--- config.mk ---
export PLATFORM = asap7
export DESIGN_NAME = multicycle_ctrl_fsm_flat
export DESIGN_NICKNAME = d
export VERILOG_FILES = /design/src/rtl/multicycle_ctrl_fsm_if.sv /design/src/rtl/multicycle_ctrl_fsm.sv /design/src/flat_wrapper.sv
export SDC_FILE = /design/constraint.sdc
export NUM_CORES = 1
export LEC_CHECK = 0
export BUFFER_PORTS_ARGS = -buffer_cell BUFx2_ASAP7_75t_R
export CAP_MARGIN = 40
export CORE_ASPECT_RATIO = 0.8
export CORE_MARGIN = 1
export CORE_UTILIZATION = 55
export CORNER = TC
export DETAILED_ROUTE_END_ITERATION = 8
export PLACE_DENSITY = 0.92
export SLEW_MARGIN = 20
export SYNTH_ARGS = -nofsm -noshare
export SYNTH_HDL_FRONTEND = slang
export SYNTH_SLANG_ARGS = --single-unit
--- constraint.sdc ---
# times in ps, capacitances in fF
create_clock -name clk -period 371 [get_ports clk]
set_input_delay 111.3 -clock clk [delete_from_list [all_inputs] [get_ports clk]]
set_output_delay 111.3 -clock clk [all_outputs]
set_load 5 [all_outputs]
--- src/rtl/multicycle_ctrl_fsm_if.sv ---
// rtl/multicycle_ctrl_fsm_if.sv - control bundle between the multi-cycle FSM and the RV32I datapath.
interface multicycle_ctrl_fsm_if #(
    parameter int RET_W = 32
);
    logic [6:0]       op;
    logic             mem_ready;
    logic             zero;
    logic             irwrite;
    logic             pcwrite;
    logic             adrsrc;
    logic [1:0]       alusrca;
    logic [1:0]       alusrcb;
    logic [1:0]       alu_op;
    logic [1:0]       immsrc;
    logic [1:0]       resultsrc;
    logic             memwrite;
    logic             regwrite;
    logic             illegal;
    logic             instr_done;
    logic [RET_W-1:0] retired;

    modport master (
        input  op, mem_ready, zero,
        output irwrite, pcwrite, adrsrc, alusrca, alusrcb, alu_op, immsrc,
               resultsrc, memwrite, regwrite, illegal, instr_done, retired
    );

    modport slave (
        output op, mem_ready, zero,
        input  irwrite, pcwrite, adrsrc, alusrca, alusrcb, alu_op, immsrc,
               resultsrc, memwrite, regwrite, illegal, instr_done, retired
    );
endinterface

--- src/rtl/multicycle_ctrl_fsm.sv ---
// rtl/multicycle_ctrl_fsm.sv - Moore control FSM for a multi-cycle RV32I datapath.
// Outputs decode from state only, except the MEM_READY/Zero gated PC/IR strobes.
module multicycle_ctrl_fsm #(
    parameter int RET_W = 32
) (
    input  logic                 clk,
    input  logic                 rst,
    multicycle_ctrl_fsm_if.master bus
);
    localparam logic [6:0] OP_LW  = 7'b0000011;
    localparam logic [6:0] OP_SW  = 7'b0100011;
    localparam logic [6:0] OP_R   = 7'b0110011;
    localparam logic [6:0] OP_I   = 7'b0010011;
    localparam logic [6:0] OP_BEQ = 7'b1100011;
    localparam logic [6:0] OP_JAL = 7'b1101111;

    typedef enum logic [3:0] {
        FETCH, DECODE, MEMADR, MEMREAD, MEMWB, MEMWRITE, EXECR, EXECI,
        ALUWB, ALUWB_J, BEQ, JAL, TRAP
    } state_t;

    state_t           state, state_nx;
    logic [RET_W-1:0] retired_q;

    logic       irwrite, pcwrite, adrsrc, memwrite, regwrite, illegal, instr_done;
    logic [1:0] alusrca, alusrcb, alu_op, immsrc, resultsrc;

    always_ff @(posedge clk or posedge rst) begin
        if (rst) state <= FETCH;
        else     state <= state_nx;
    end

    // Retired wraps naturally at 2^RET_W.
    always_ff @(posedge clk or posedge rst) begin
        if (rst)             retired_q <= '0;
        else if (instr_done) retired_q <= retired_q + 1'b1;
    end

    always_comb begin
        immsrc = 2'b00;
        case (bus.op)
            OP_SW:   immsrc = 2'b01;
            OP_BEQ:  immsrc = 2'b10;
            OP_JAL:  immsrc = 2'b11;
            default: immsrc = 2'b00;
        endcase
    end

    always_comb begin
        state_nx   = state;
        irwrite    = 1'b0;
        pcwrite    = 1'b0;
        adrsrc     = 1'b0;
        alusrca    = 2'b00;
        alusrcb    = 2'b00;
        alu_op     = 2'b00;
        resultsrc  = 2'b00;
        memwrite   = 1'b0;
        regwrite   = 1'b0;
        illegal    = 1'b0;
        instr_done = 1'b0;
        case (state)
            FETCH: begin
                alusrcb   = 2'b10;
                resultsrc = 2'b10;
                irwrite   = bus.mem_ready;
                pcwrite   = bus.mem_ready;
                if (bus.mem_ready) state_nx = DECODE;
            end
            DECODE: begin
                // PC-relative target parked in ALUOut for beq/jal.
                alusrca = 2'b01;
                alusrcb = 2'b01;
                case (bus.op)
                    OP_LW, OP_SW: state_nx = MEMADR;
                    OP_R:         state_nx = EXECR;
                    OP_I:         state_nx = EXECI;
                    OP_BEQ:       state_nx = BEQ;
                    OP_JAL:       state_nx = JAL;
                    default:      state_nx = TRAP;
                endcase
            end
            MEMADR: begin
                alusrca  = 2'b10;
                alusrcb  = 2'b01;
                state_nx = (bus.op == OP_LW) ? MEMREAD : MEMWRITE;
            end
            MEMREAD: begin
                adrsrc = 1'b1;
                if (bus.mem_ready) state_nx = MEMWB;
            end
            MEMWB: begin
                resultsrc  = 2'b01;
                regwrite   = 1'b1;
                instr_done = 1'b1;
                state_nx   = FETCH;
            end
            MEMWRITE: begin
                adrsrc     = 1'b1;
                memwrite   = 1'b1;
                instr_done = bus.mem_ready;
                if (bus.mem_ready) state_nx = FETCH;
            end
            EXECR: begin
                alusrca  = 2'b10;
                alu_op   = 2'b10;
                state_nx = ALUWB;
            end
            EXECI: begin
                alusrca  = 2'b10;
                alusrcb  = 2'b01;
                alu_op   = 2'b10;
                state_nx = ALUWB;
            end
            ALUWB: begin
                regwrite   = 1'b1;
                instr_done = 1'b1;
                state_nx   = FETCH;
            end
            ALUWB_J: begin
                // Link write for jal; the instruction already retired in JAL.
                regwrite = 1'b1;
                state_nx = FETCH;
            end
            BEQ: begin
                alusrca    = 2'b10;
                alu_op     = 2'b01;
                pcwrite    = bus.zero;
                instr_done = 1'b1;
                state_nx   = FETCH;
            end
            JAL: begin
                alusrca    = 2'b01;
                alusrcb    = 2'b10;
                pcwrite    = 1'b1;
                instr_done = 1'b1;
                state_nx   = ALUWB_J;
            end
            TRAP: begin
                illegal  = 1'b1;
                state_nx = TRAP;
            end
            default: state_nx = FETCH;
        endcase
    end

    assign bus.irwrite    = irwrite;
    assign bus.pcwrite    = pcwrite;
    assign bus.adrsrc     = adrsrc;
    assign bus.alusrca    = alusrca;
    assign bus.alusrcb    = alusrcb;
    assign bus.alu_op     = alu_op;
    assign bus.immsrc     = immsrc;
    assign bus.resultsrc  = resultsrc;
    assign bus.memwrite   = memwrite;
    assign bus.regwrite   = regwrite;
    assign bus.illegal    = illegal;
    assign bus.instr_done = instr_done;
    assign bus.retired    = retired_q;
endmodule

--- src/flat_wrapper.sv ---
// flat-port wrapper written by rule: the top's interface ports become plain ports
module multicycle_ctrl_fsm_flat 
#(
    parameter int RET_W = 32
)
  (clk, rst, bus_op, bus_mem_ready, bus_zero, bus_irwrite, bus_pcwrite, bus_adrsrc, bus_alusrca, bus_alusrcb, bus_alu_op, bus_immsrc, bus_resultsrc, bus_memwrite, bus_regwrite, bus_illegal, bus_instr_done, bus_retired);
  multicycle_ctrl_fsm_if #(.RET_W(RET_W)) bus_i ();
  input  logic clk;
  input  logic rst;
  input wire logic [$bits(bus_i.op)-1:0] bus_op;
  input wire logic [$bits(bus_i.mem_ready)-1:0] bus_mem_ready;
  input wire logic [$bits(bus_i.zero)-1:0] bus_zero;
  output wire logic [$bits(bus_i.irwrite)-1:0] bus_irwrite;
  output wire logic [$bits(bus_i.pcwrite)-1:0] bus_pcwrite;
  output wire logic [$bits(bus_i.adrsrc)-1:0] bus_adrsrc;
  output wire logic [$bits(bus_i.alusrca)-1:0] bus_alusrca;
  output wire logic [$bits(bus_i.alusrcb)-1:0] bus_alusrcb;
  output wire logic [$bits(bus_i.alu_op)-1:0] bus_alu_op;
  output wire logic [$bits(bus_i.immsrc)-1:0] bus_immsrc;
  output wire logic [$bits(bus_i.resultsrc)-1:0] bus_resultsrc;
  output wire logic [$bits(bus_i.memwrite)-1:0] bus_memwrite;
  output wire logic [$bits(bus_i.regwrite)-1:0] bus_regwrite;
  output wire logic [$bits(bus_i.illegal)-1:0] bus_illegal;
  output wire logic [$bits(bus_i.instr_done)-1:0] bus_instr_done;
  output wire logic [$bits(bus_i.retired)-1:0] bus_retired;
  assign bus_i.op = bus_op;
  assign bus_i.mem_ready = bus_mem_ready;
  assign bus_i.zero = bus_zero;
  assign bus_irwrite = bus_i.irwrite;
  assign bus_pcwrite = bus_i.pcwrite;
  assign bus_adrsrc = bus_i.adrsrc;
  assign bus_alusrca = bus_i.alusrca;
  assign bus_alusrcb = bus_i.alusrcb;
  assign bus_alu_op = bus_i.alu_op;
  assign bus_immsrc = bus_i.immsrc;
  assign bus_resultsrc = bus_i.resultsrc;
  assign bus_memwrite = bus_i.memwrite;
  assign bus_regwrite = bus_i.regwrite;
  assign bus_illegal = bus_i.illegal;
  assign bus_instr_done = bus_i.instr_done;
  assign bus_retired = bus_i.retired;
  multicycle_ctrl_fsm #(.RET_W(RET_W)) u_core (.clk(clk), .rst(rst), .bus(bus_i));
endmodule
==> results of run 1 <==
per-stage QoR:
stage	setup TNS (ps)	instances
6_report	-4.796	415
5_1_grt	-33.19	415
4_1_cts	-2.891	412
3_5_place_dp	0	396
3_3_place_gp	0	396
2_1_floorplan	0	286
cell usage in the layout, fill, tap and decap left out, drive strengths merged:
cell type | synthesis | layout
AO22 | 1 | 1
INV | 49 | 49
OR4 | 7 | 7
AND2 | 11 | 11
AOI22 | 1 | 1
AND3 | 16 | 16
OR3 | 14 | 14
AOI211 | 1 | 1
OR5 | 13 | 13
NAND2 | 7 | 7
XNOR2 | 28 | 28
NOR2 | 13 | 13
AO221 | 1 | 1
AND4 | 7 | 7
AOI21 | 3 | 3
TIEHI | 1 | 36
AO21 | 8 | 8
DFFASRHQN | 36 | 36
OAI21 | 3 | 3
XOR2 | 2 | 2
OA211 | 4 | 4
NOR3 | 1 | 1
OR2 | 5 | 5
AND5 | 1 | 1
OA21 | 7 | 7
BUF | 11 | 90
kinds of logic after synthesis:
kind of cell	synth area share, %
and+or+nand+nor	26.80
buffers and inverters	9.443
other	0.1276
AOI/OAI and AO/OA	9.273
DFF	39.81
xor gates and xnor gates	14.55
cell usage after synthesis, types with 2 or more instances:
cell type and n:
AND2x2 11, AND3x1 14, AND4x1 7, AO21x1 8, AOI21x1 3, BUFx2 5
BUFx3 3, BUFx6f 3, DFFASRHQNx1 36, INVx1 47, INVx2 2, NAND2x1 6
NOR2x1 13, OA211x2 4, OA21x2 7, OAI21x1 3, OR2x2 5, OR3x1 14
OR4x1 7, OR5x1 13, XNOR2x1 12, XNOR2x2 16, XOR2x2 2
flip-flops by register name (all words and copies together), names as in the netlist:
name / cells
u_core.state: 4
u_core.bus.retired: 32
final cells by class:
cell class	instances	area, um^2	share of cell area [%]
inverter	49	2.216	5.070
multi-input combinational	154	17.48	39.99
tap	50	1.458	3.336
tie	36	1.575	3.602
timing repair buffer	82	6.648	15.21
clock buffer	8	0.6853	1.568
sequential	36	13.65	31.22
power groups by stage:
| stage | registers (mW) | logic, mW | clock network, mW |
|---|---|---|---|
| detailed placement | 0.198 | 0.407 | 0 |
| global route | 0.191 | 0.465 | 0.0688 |
| global placement | 0.198 | 0.403 | 0 |
| floorplan | 0.190 | 0.330 | 0 |
| finish | 0.188 | 0.449 | 0.0642 |
| CTS | 0.187 | 0.433 | 0.0647 |
worst paths after layout:
kind                                           to  slack [ps]  cells after the start
hold reg to reg            u_core.bus.retired[30]          57                      1
max in group asynchronous  u_core.bus.retired[30]         247                      3
setup / recovery                   bus_instr_done          -2                      5
hold / removal             u_core.bus.retired[30]          57                      1
min in group asynchronous   u_core.bus.retired[6]          91                      3
setup reg to reg           u_core.bus.retired[31]          65                      5
worst max-delay path: cells and delay by family, from the launching register on:
family / cells / cell delay (ps)
DFF: 1 / 86
AOI/OAI and AO/OA: 1 / 38
and+or+nand+nor: 1 / 17
buffers and inverters: 3 / 68
per-layer routing:
metal | vias up | share of wire [%]
M3 | 199 | 49
M6 | 0 | 0
M5 | 0 | 4.7
M7 | - | 0
M1 | 1002 | -
M2 | 1404 | 33
M4 | 44 | 13
timing repair:
| item | 4_1_cts | 5_1_grt |
|---|---|---|
| resized for setup | 4 | 14 |
| setup buffers | 8 | 4 |
| hold buffers | 0 | 0 |
| pin swaps | 2 | 3 |
| endpoints found under the setup margin | 13 | 11 |
==> results.sh, run 1 <==
export IMPL_status="finished, violations left"
export IMPL_violations="setup timing"
export IMPL_worstReg2RegStart="u_core.bus.retired[1]"
export IMPL_antenna_cells=0
export IMPL_cp_slowest_stage_delay_ps=86
export IMPL_final_area_um2=43.71
export IMPL_cp_start_kind="register"
export IMPL_hold_ws_ps=57.21
export IMPL_power_density_mw_per_mm2=16060
export IMPL_cts_inserted_buffers=5
export IMPL_maxSlewHeadroom_pct=66.23
export IMPL_syn2layout_area_growth_pct=27.52
export IMPL_clockBufferDepth=2
export IMPL_ys_types=33
export IMPL_routedWlPerCell_um=1.631
export IMPL_detail_route_antenna_nets=0
export IMPL_ir_drop_uv=3806
export IMPL_clock_latency_ps=53
export IMPL_power_total_uw=701.8
export IMPL_fillers=303
export IMPL_cts_root_buf="BUFx2"
export IMPL_start_util_pct=58.05
export IMPL_wirelength_um=677
export IMPL_hp_start="u_core.bus.retired[30]"
export IMPL_slowest_stage="DFFASRHQNx1"
export IMPL_m4_usage_pct=4.073
export IMPL_syn_inst=251
export IMPL_drc=0
export IMPL_postSynthAreaPerCell_um2=0.1366
export IMPL_cp_data_arrival_time_ps=262
export IMPL_grtUsagem3_pct=17.20
export IMPL_gr_total_overflow=0
export IMPL_cts_reportedPaths_clkPinSlew_ps=31
export IMPL_seqPwrFrac_pct=26.8
export IMPL_synth_area_um2=34.28
export IMPL_synthFlopType="DFFASRHQNx1"
export IMPL_drt_m2_wl_um=226
export IMPL_grt_max_degree=37
export IMPL_grt_pass1_vias=2502
export IMPL_io_buffer_count=59
export IMPL_final_nets=375
export IMPL_ys_async_sr_fraction_pct=100.0
export IMPL_comb_power_share_pct=64.0
export IMPL_drt_pass1_iterations=5
export IMPL_dr_wl_m3_um=332
export IMPL_ys_seq_area_share_pct=39.81
export IMPL_grt_util_m2_pct=18.48
export IMPL_placed_area_um2=41.55
export IMPL_worst_pin_slew_ps=108.0
export IMPL_cp_max_fo=5
export IMPL_via_count=2649
export IMPL_grt_first_pass_wirelength_um=1081
export IMPL_place_ws_ps=7.873
export IMPL_period_needed_ps=373.4
export IMPL_fin_skew_ps=5.556
export IMPL_die_area_um2=98.09
export IMPL_slew_violations=0
export IMPL_synth_area_leader_cell="DFFASRHQNx1"
export IMPL_drt_iter0_markers=54
export IMPL_synth_top_cell_area_share_pct=39.81
export IMPL_switching_share_pct=45.92
export IMPL_place_congestion=0.5447
export IMPL_die_w_um=10.83
export IMPL_core_area_um2=59.05
export IMPL_ys_top_cells_by_area="DFFASRHQNx1, XNOR2x2, XNOR2x1, INVx1, OR5x1"
export IMPL_viasPerCell=6.383
export IMPL_total_leakage_power_nw=37.37
export IMPL_pin_count=60
export IMPL_fin_util_pct=74.02
export IMPL_cts_tree="done"
export IMPL_clock_sinks=36
export IMPL_dp_hpwl_um=505.8
export IMPL_drive_gt1_share_pct=39.73
export IMPL_crit_path_end_kind="output port"
export IMPL_grt_util_all_layers_pct=8.632
export IMPL_yosys_warnings=1
export IMPL_crit_type="reg -> out"
export IMPL_wl_m4_um=85
export IMPL_fmax_ghz=2.678
export IMPL_rsz0062_at_grt="true"
export IMPL_ys_ff_latch=36
export IMPL_internal_power_uw=379.5
export IMPL_gr_max_usage_layer="M2"
export IMPL_cp_cell_sequence="BUFx6f -> OA211x2 -> NOR2x1 -> INVx2 -> BUFx2"
export IMPL_power_frac_clock_pct=9.1
export IMPL_hold_class="reg -> reg"
export IMPL_finalCritPeriodShare_pct=100.7
export IMPL_power_switching_uw=322.3
export IMPL_crit_path_start="u_core.state[2]"
export IMPL_die_h_um=9.061
export IMPL_hold_viol_final=0
export IMPL_layout_setup_ws_ps=-2.429
export IMPL_critical_path_required_ps=260
export IMPL_maxCapViolCount=0
export IMPL_htreeDepth=2
export IMPL_setup_violations=2
export IMPL_rows=25
Note: power is estimated with default switching activity, not from simulation.
==> run 2, diff against run 1 <==
Settings changed: BUFFER_PORTS_ARGS -buffer_cell BUFx2_ASAP7_75t_R to -buffer_cell BUFx3_ASAP7_75t_R.
==> run 2 against run 1 <==
The flow now finishes without violations. Critical path depth unchanged. Via count up 1.8%. Non-clock buffer count up 4. Cell count up 0.96%. Sequential power about the same. Die area unchanged.
==> results.sh, run 2 (same netlist as run 1, synthesis figures left out) <==
export IMPL_core_area_um2=59.05
export IMPL_setup_violations=0
export IMPL_place_congestion=0.5420
export IMPL_period_needed_ps=370.0
export IMPL_cts_root_buf="BUFx2"
export IMPL_worst_pin_slew_ps=112.3
export IMPL_viasPerCell=6.434
export IMPL_final_cell_mix="BUFx3, INVx1, DFFASRHQNx1, TIEHIx1, XNOR2x2"
export IMPL_io_buffer_count=59
export IMPL_crit_top_cell="BUFx6f"
export IMPL_dp_hpwl_um=531.9
export IMPL_cp_cell_sequence="BUFx6f -> OA211x2 -> NOR2x1 -> INVx2 -> BUFx6f"
export IMPL_total_leakage_power_nw=40.74
export IMPL_final_nets=379
export IMPL_gr_total_overflow=0
export IMPL_clock_latency_ps=54
export IMPL_cts_tree="done"
export IMPL_critical_path_required_ps=260
export IMPL_layout_cells_most_common="BUFx3"
export IMPL_final_area_um2=44.92
export IMPL_ir_drop_uv=3817
export IMPL_hold_ws_ps=57.23
export IMPL_drive_gt1_share_pct=40.11
export IMPL_crit_path_end_kind="output port"
export IMPL_placed_area_um2=42.38
export IMPL_hold_viol_final=0
export IMPL_routedWlPerCell_um=1.704
export IMPL_die_area_um2=98.09
export IMPL_cp_start_kind="register"
export IMPL_syn2layout_area_growth_pct=31.05
export IMPL_maxSlewHeadroom_pct=64.90
export IMPL_clockBufferDepth=2
export IMPL_cp_slowest_stage_delay_ps=84
export IMPL_antenna_cells=0
export IMPL_cp_max_fo=6
export IMPL_cp_top_family="flip-flops"
export IMPL_rows=25
export IMPL_die_w_um=10.83
export IMPL_clock_sinks=36
export IMPL_cts_reportedPaths_clkPinSlew_ps=31
export IMPL_grt_pass1_vias=2564
export IMPL_crit_type="reg -> out"
export IMPL_drt_pass1_iterations=4
export IMPL_status="finished, final reports clean"
export IMPL_fin_skew_ps=6.598
export IMPL_cts_inserted_buffers=5
export IMPL_wirelength_um=714
export IMPL_via_count=2696
export IMPL_worst_path_buf_inv=3
export IMPL_start_util_pct=58.05
export IMPL_fmax_ghz=2.703
export IMPL_slowest_stage="DFFASRHQNx1"
export IMPL_rsz0062_at_grt="true"
export IMPL_htreeDepth=2
export IMPL_hold_class="reg -> reg"
export IMPL_drc=0
export IMPL_slew_violations=0
export IMPL_detail_route_antenna_nets=0
export IMPL_grt_util_all_layers_pct=9.264
export IMPL_pin_count=60
export IMPL_finalCritPeriodShare_pct=99.73
export IMPL_grt_max_degree=37
export IMPL_drt_iter0_markers=102
export IMPL_largest_reg_flops=32
export IMPL_cp_data_arrival_time_ps=259
export IMPL_maxCapViolCount=0
export IMPL_power_density_mw_per_mm2=16310
export IMPL_die_h_um=9.061
export IMPL_cts_hold_buf=0
export IMPL_grt_first_pass_wirelength_um=1145
run 2: cell types whose count changed in the layout (fill, tap and decap cells not counted), sizes merged:
cell / change
BUF: +4
run 2: worst paths after layout:
path	to	cells after the start	startpoint	slack, ps
setup / recovery	bus_instr_done	5	u_core.state[2]	1
hold / removal	u_core.bus.retired[31]	1	u_core.bus.retired[31]	57
setup reg to reg	u_core.bus.retired[31]	5	u_core.bus.retired[1]	64
hold reg to reg	u_core.bus.retired[31]	1	u_core.bus.retired[31]	57
max in group asynchronous	u_core.bus.retired[15]	3	rst	248
min in group asynchronous	u_core.bus.retired[7]	3	rst	89
run 2: report_power, final:
part | switching (mW) | internal (mW) | total (mW)
Sequential | 0.0333 | 0.156 | 0.189
Clock | 0.0369 | 0.0279 | 0.0648
Combinational | 0.259 | 0.220 | 0.479
run 2: metrics by stage:
step	utilization [%]	setup slack [ps]	instances	TNS, ps	power (mW)
2_1_floorplan	-	19.27	286	0	0.5201
3_3_place_gp	71.78	19.34	395	0	0.6208
3_5_place_dp	71.78	16.89	395	0	0.6274
4_1_cts	74.91	-1.618	415	-1.618	0.7131
5_1_grt	76.07	-8.806	419	-37.26	0.7569
6_report	76.07	1.011	419	0	0.7329
run 2: timing repair:
item	CTS	global route
setup endpoints to repair	9	10
pin swaps	4	2
setup buffers	12	4
gates resized for setup	2	9
run 2: area by class of cell:
class	count	area [um^2]
clock buffer	8	0.6853
fill	290	14.13
inverter	49	2.202
multi-input combinational	154	17.48
sequential	36	13.65
tap	50	1.458
tie	36	1.575
timing repair buffer	86	7.873
run 2: per-layer routing:
layer,up-vias,track usage [%],wire [um]
M6,0,0,0
M4,46,3.903,93
M1,1008,-,-
M5,0,3.393,38
M3,224,18.72,364
M7,-,0,0
M2,1418,19.22,218
==> run 3, diff against run 2 <==
Settings changed: MAX_ROUTING_LAYER from default to M5.
==> run 3 against run 2 <==
Power grew 0.59%. Register-to-register slack is essentially flat. Critical path depth is the same. Design area grew 0.19%. Sequential power is essentially flat. Clock skew shrank 1.9 ps. Global-route usage grew 2.5 points. Clock power grew 4.8%. Die area is the same. Critical path type unchanged. Critical endpoint unchanged. Largest cell class unchanged. Highest routed layer unchanged.
==> results.sh, run 3 (same netlist as run 1, synthesis figures left out) <==
export IMPL_cp_cell_sequence="BUFx6f -> OA211x2 -> NOR2x1 -> INVx2 -> BUFx6f"
export IMPL_largest_reg_flops=32
export IMPL_holdPathEnd="u_core.bus.retired[31]"
export IMPL_rrSetupSlack_ps=63
export IMPL_final_cells=418
export IMPL_regToRegEndpoint="u_core.bus.retired[31]"
export IMPL_ir_drop_uv=3838
export IMPL_antenna_cells=0
export IMPL_grt_util_all_layers_pct=11.73
export IMPL_period_needed_ps=369.4
export IMPL_final_nets=379
export IMPL_cts_hold_buf=0
export IMPL_maxCapViolCount=0
export IMPL_drt_pass1_iterations=2
export IMPL_rsz0062_at_grt="true"
export IMPL_cp_max_fo=6
export IMPL_rows=25
export IMPL_cts_tree="done"
export IMPL_grt_max_degree=37
export IMPL_crit_type="reg -> out"
export IMPL_clock_latency_ps=53
export IMPL_fin_skew_ps=4.674
export IMPL_worst_pin_slew_ps=121.4
export IMPL_core_area_um2=59.05
export IMPL_die_area_um2=98.09
export IMPL_grt_pass1_vias=2559
export IMPL_hp_start="u_core.bus.retired[31]"
export IMPL_via_count=2750
export IMPL_hold_viol_final=0
export IMPL_layout_cells_most_common="BUFx3"
export IMPL_worstReg2RegStart="u_core.bus.retired[1]"
export IMPL_total_leakage_power_nw=40.99
export IMPL_dp_hpwl_um=519
export IMPL_power_density_mw_per_mm2=16380
export IMPL_placedCellCount=395
export IMPL_wirelength_um=720
export IMPL_setup_violations=0
export IMPL_drt_iter0_markers=58
export IMPL_cts_inserted_buffers=5
export IMPL_drive_gt1_share_pct=39.95
export IMPL_slowest_stage="DFFASRHQNx1"
export IMPL_finalCritPeriodShare_pct=99.56
export IMPL_clock_sinks=36
export IMPL_hold_ws_ps=57.71
export IMPL_crit_path_end_kind="output port"
export IMPL_start_util_pct=58.05
export IMPL_cp_slowest_stage_delay_ps=81
export IMPL_drc=0
export IMPL_crit_top_cell="BUFx6f"
export IMPL_detail_route_antenna_nets=0
export IMPL_final_cell_mix="BUFx3, INVx1, DFFASRHQNx1, TIEHIx1, XNOR2x2"
export IMPL_multi_input_area_um2=17.48
export IMPL_routedWlPerCell_um=1.722
export IMPL_critical_path_required_ps=260
export IMPL_io_buffer_count=59
export IMPL_hold_class="reg -> reg"
export IMPL_gr_total_overflow=0
export IMPL_syn2layout_area_growth_pct=31.30
export IMPL_place_ws_ps=17.59
export IMPL_grt_first_pass_wirelength_um=1129
export IMPL_htreeDepth=2
export IMPL_slew_violations=0
export IMPL_maxSlewHeadroom_pct=62.06
export IMPL_layout_setup_ws_ps=1.620
export IMPL_power_total_uw=737.2
export IMPL_register_area_um2=13.65
export IMPL_cp_start_kind="register"
export IMPL_fillers=275
export IMPL_hold_depth=1
export IMPL_viasPerCell=6.579
export IMPL_cp_data_arrival_time_ps=258
export IMPL_clockBufferDepth=2
export IMPL_reg2reg_depth=5
export IMPL_cts_root_buf="BUFx2"
export IMPL_cts_reportedPaths_clkPinSlew_ps=31
export IMPL_die_h_um=9.061
export IMPL_status="finished, final reports clean"
export IMPL_fmax_ghz=2.707
export IMPL_die_w_um=10.83
export IMPL_place_congestion=0.5579
export IMPL_pin_count=60
run 3: layout make-up:
cell class | count | area share [%]
tie cells | 36 | 3.499
repair buffers | 86 | 17.65
clock buffers | 7 | 1.587
inverters | 49 | 4.859
flip-flops and latches | 36 | 30.32
well taps | 50 | 3.239
multi-input cells | 154 | 38.84
run 3: how the worst max path moves through the flow:
stage | start | to | cells past startpoint
after floorplan | bus_mem_ready | bus_instr_done | 6
after global placement | bus_op[2] | bus_immsrc[1] | 5
after detailed placement | bus_op[2] | bus_immsrc[1] | 5
after CTS | u_core.state[0] | bus_instr_done | 5
after global routing | u_core.state[0] | bus_instr_done | 5
final | u_core.state[2] | bus_instr_done | 5
run 3: layer usage:
| layer | GRT usage [%] | up-vias | wire [um] |
|---|---|---|---|
| M7 | - | - | 0 |
| M6 | - | 0 | 0 |
| M5 | 3.170 | 0 | 38 |
| M4 | 3.012 | 50 | 75 |
| M3 | 17.86 | 228 | 362 |
| M2 | 20.08 | 1460 | 244 |
| M1 | - | 1012 | - |
run 3: report_power, final:
group          internal, mW  switching (mW)
sequential            0.156          0.0349
clock                0.0317          0.0362
combinational         0.221           0.258
run 3: through the flow:
stage                     TNS [ps]  area [um^2]  util, %
final                            0        45.01    76.22
after global routing        -19.42        45.01    76.22
after CTS                        0        43.83    74.22
after detailed placement         0        42.33    71.68
after global placement           0        42.33    71.68
after floorplan                  0        35.81        -
run 3: worst max-delay path, delay by kind of cell, from the launching register on:
family	cells	cell delay, ps
AOI/OAI and AO/OA	1	40
buffers and inverters	3	65
DFF	1	81
and+or+nand+nor	1	18
run 3: repair_timing:
action	4_1_cts	5_1_grt
resized for setup	3	13
endpoints found under the hold margin	0	0
gates cloned	0	1
setup endpoints to repair	9	9
pin swaps	1	7
setup buffers	7	8
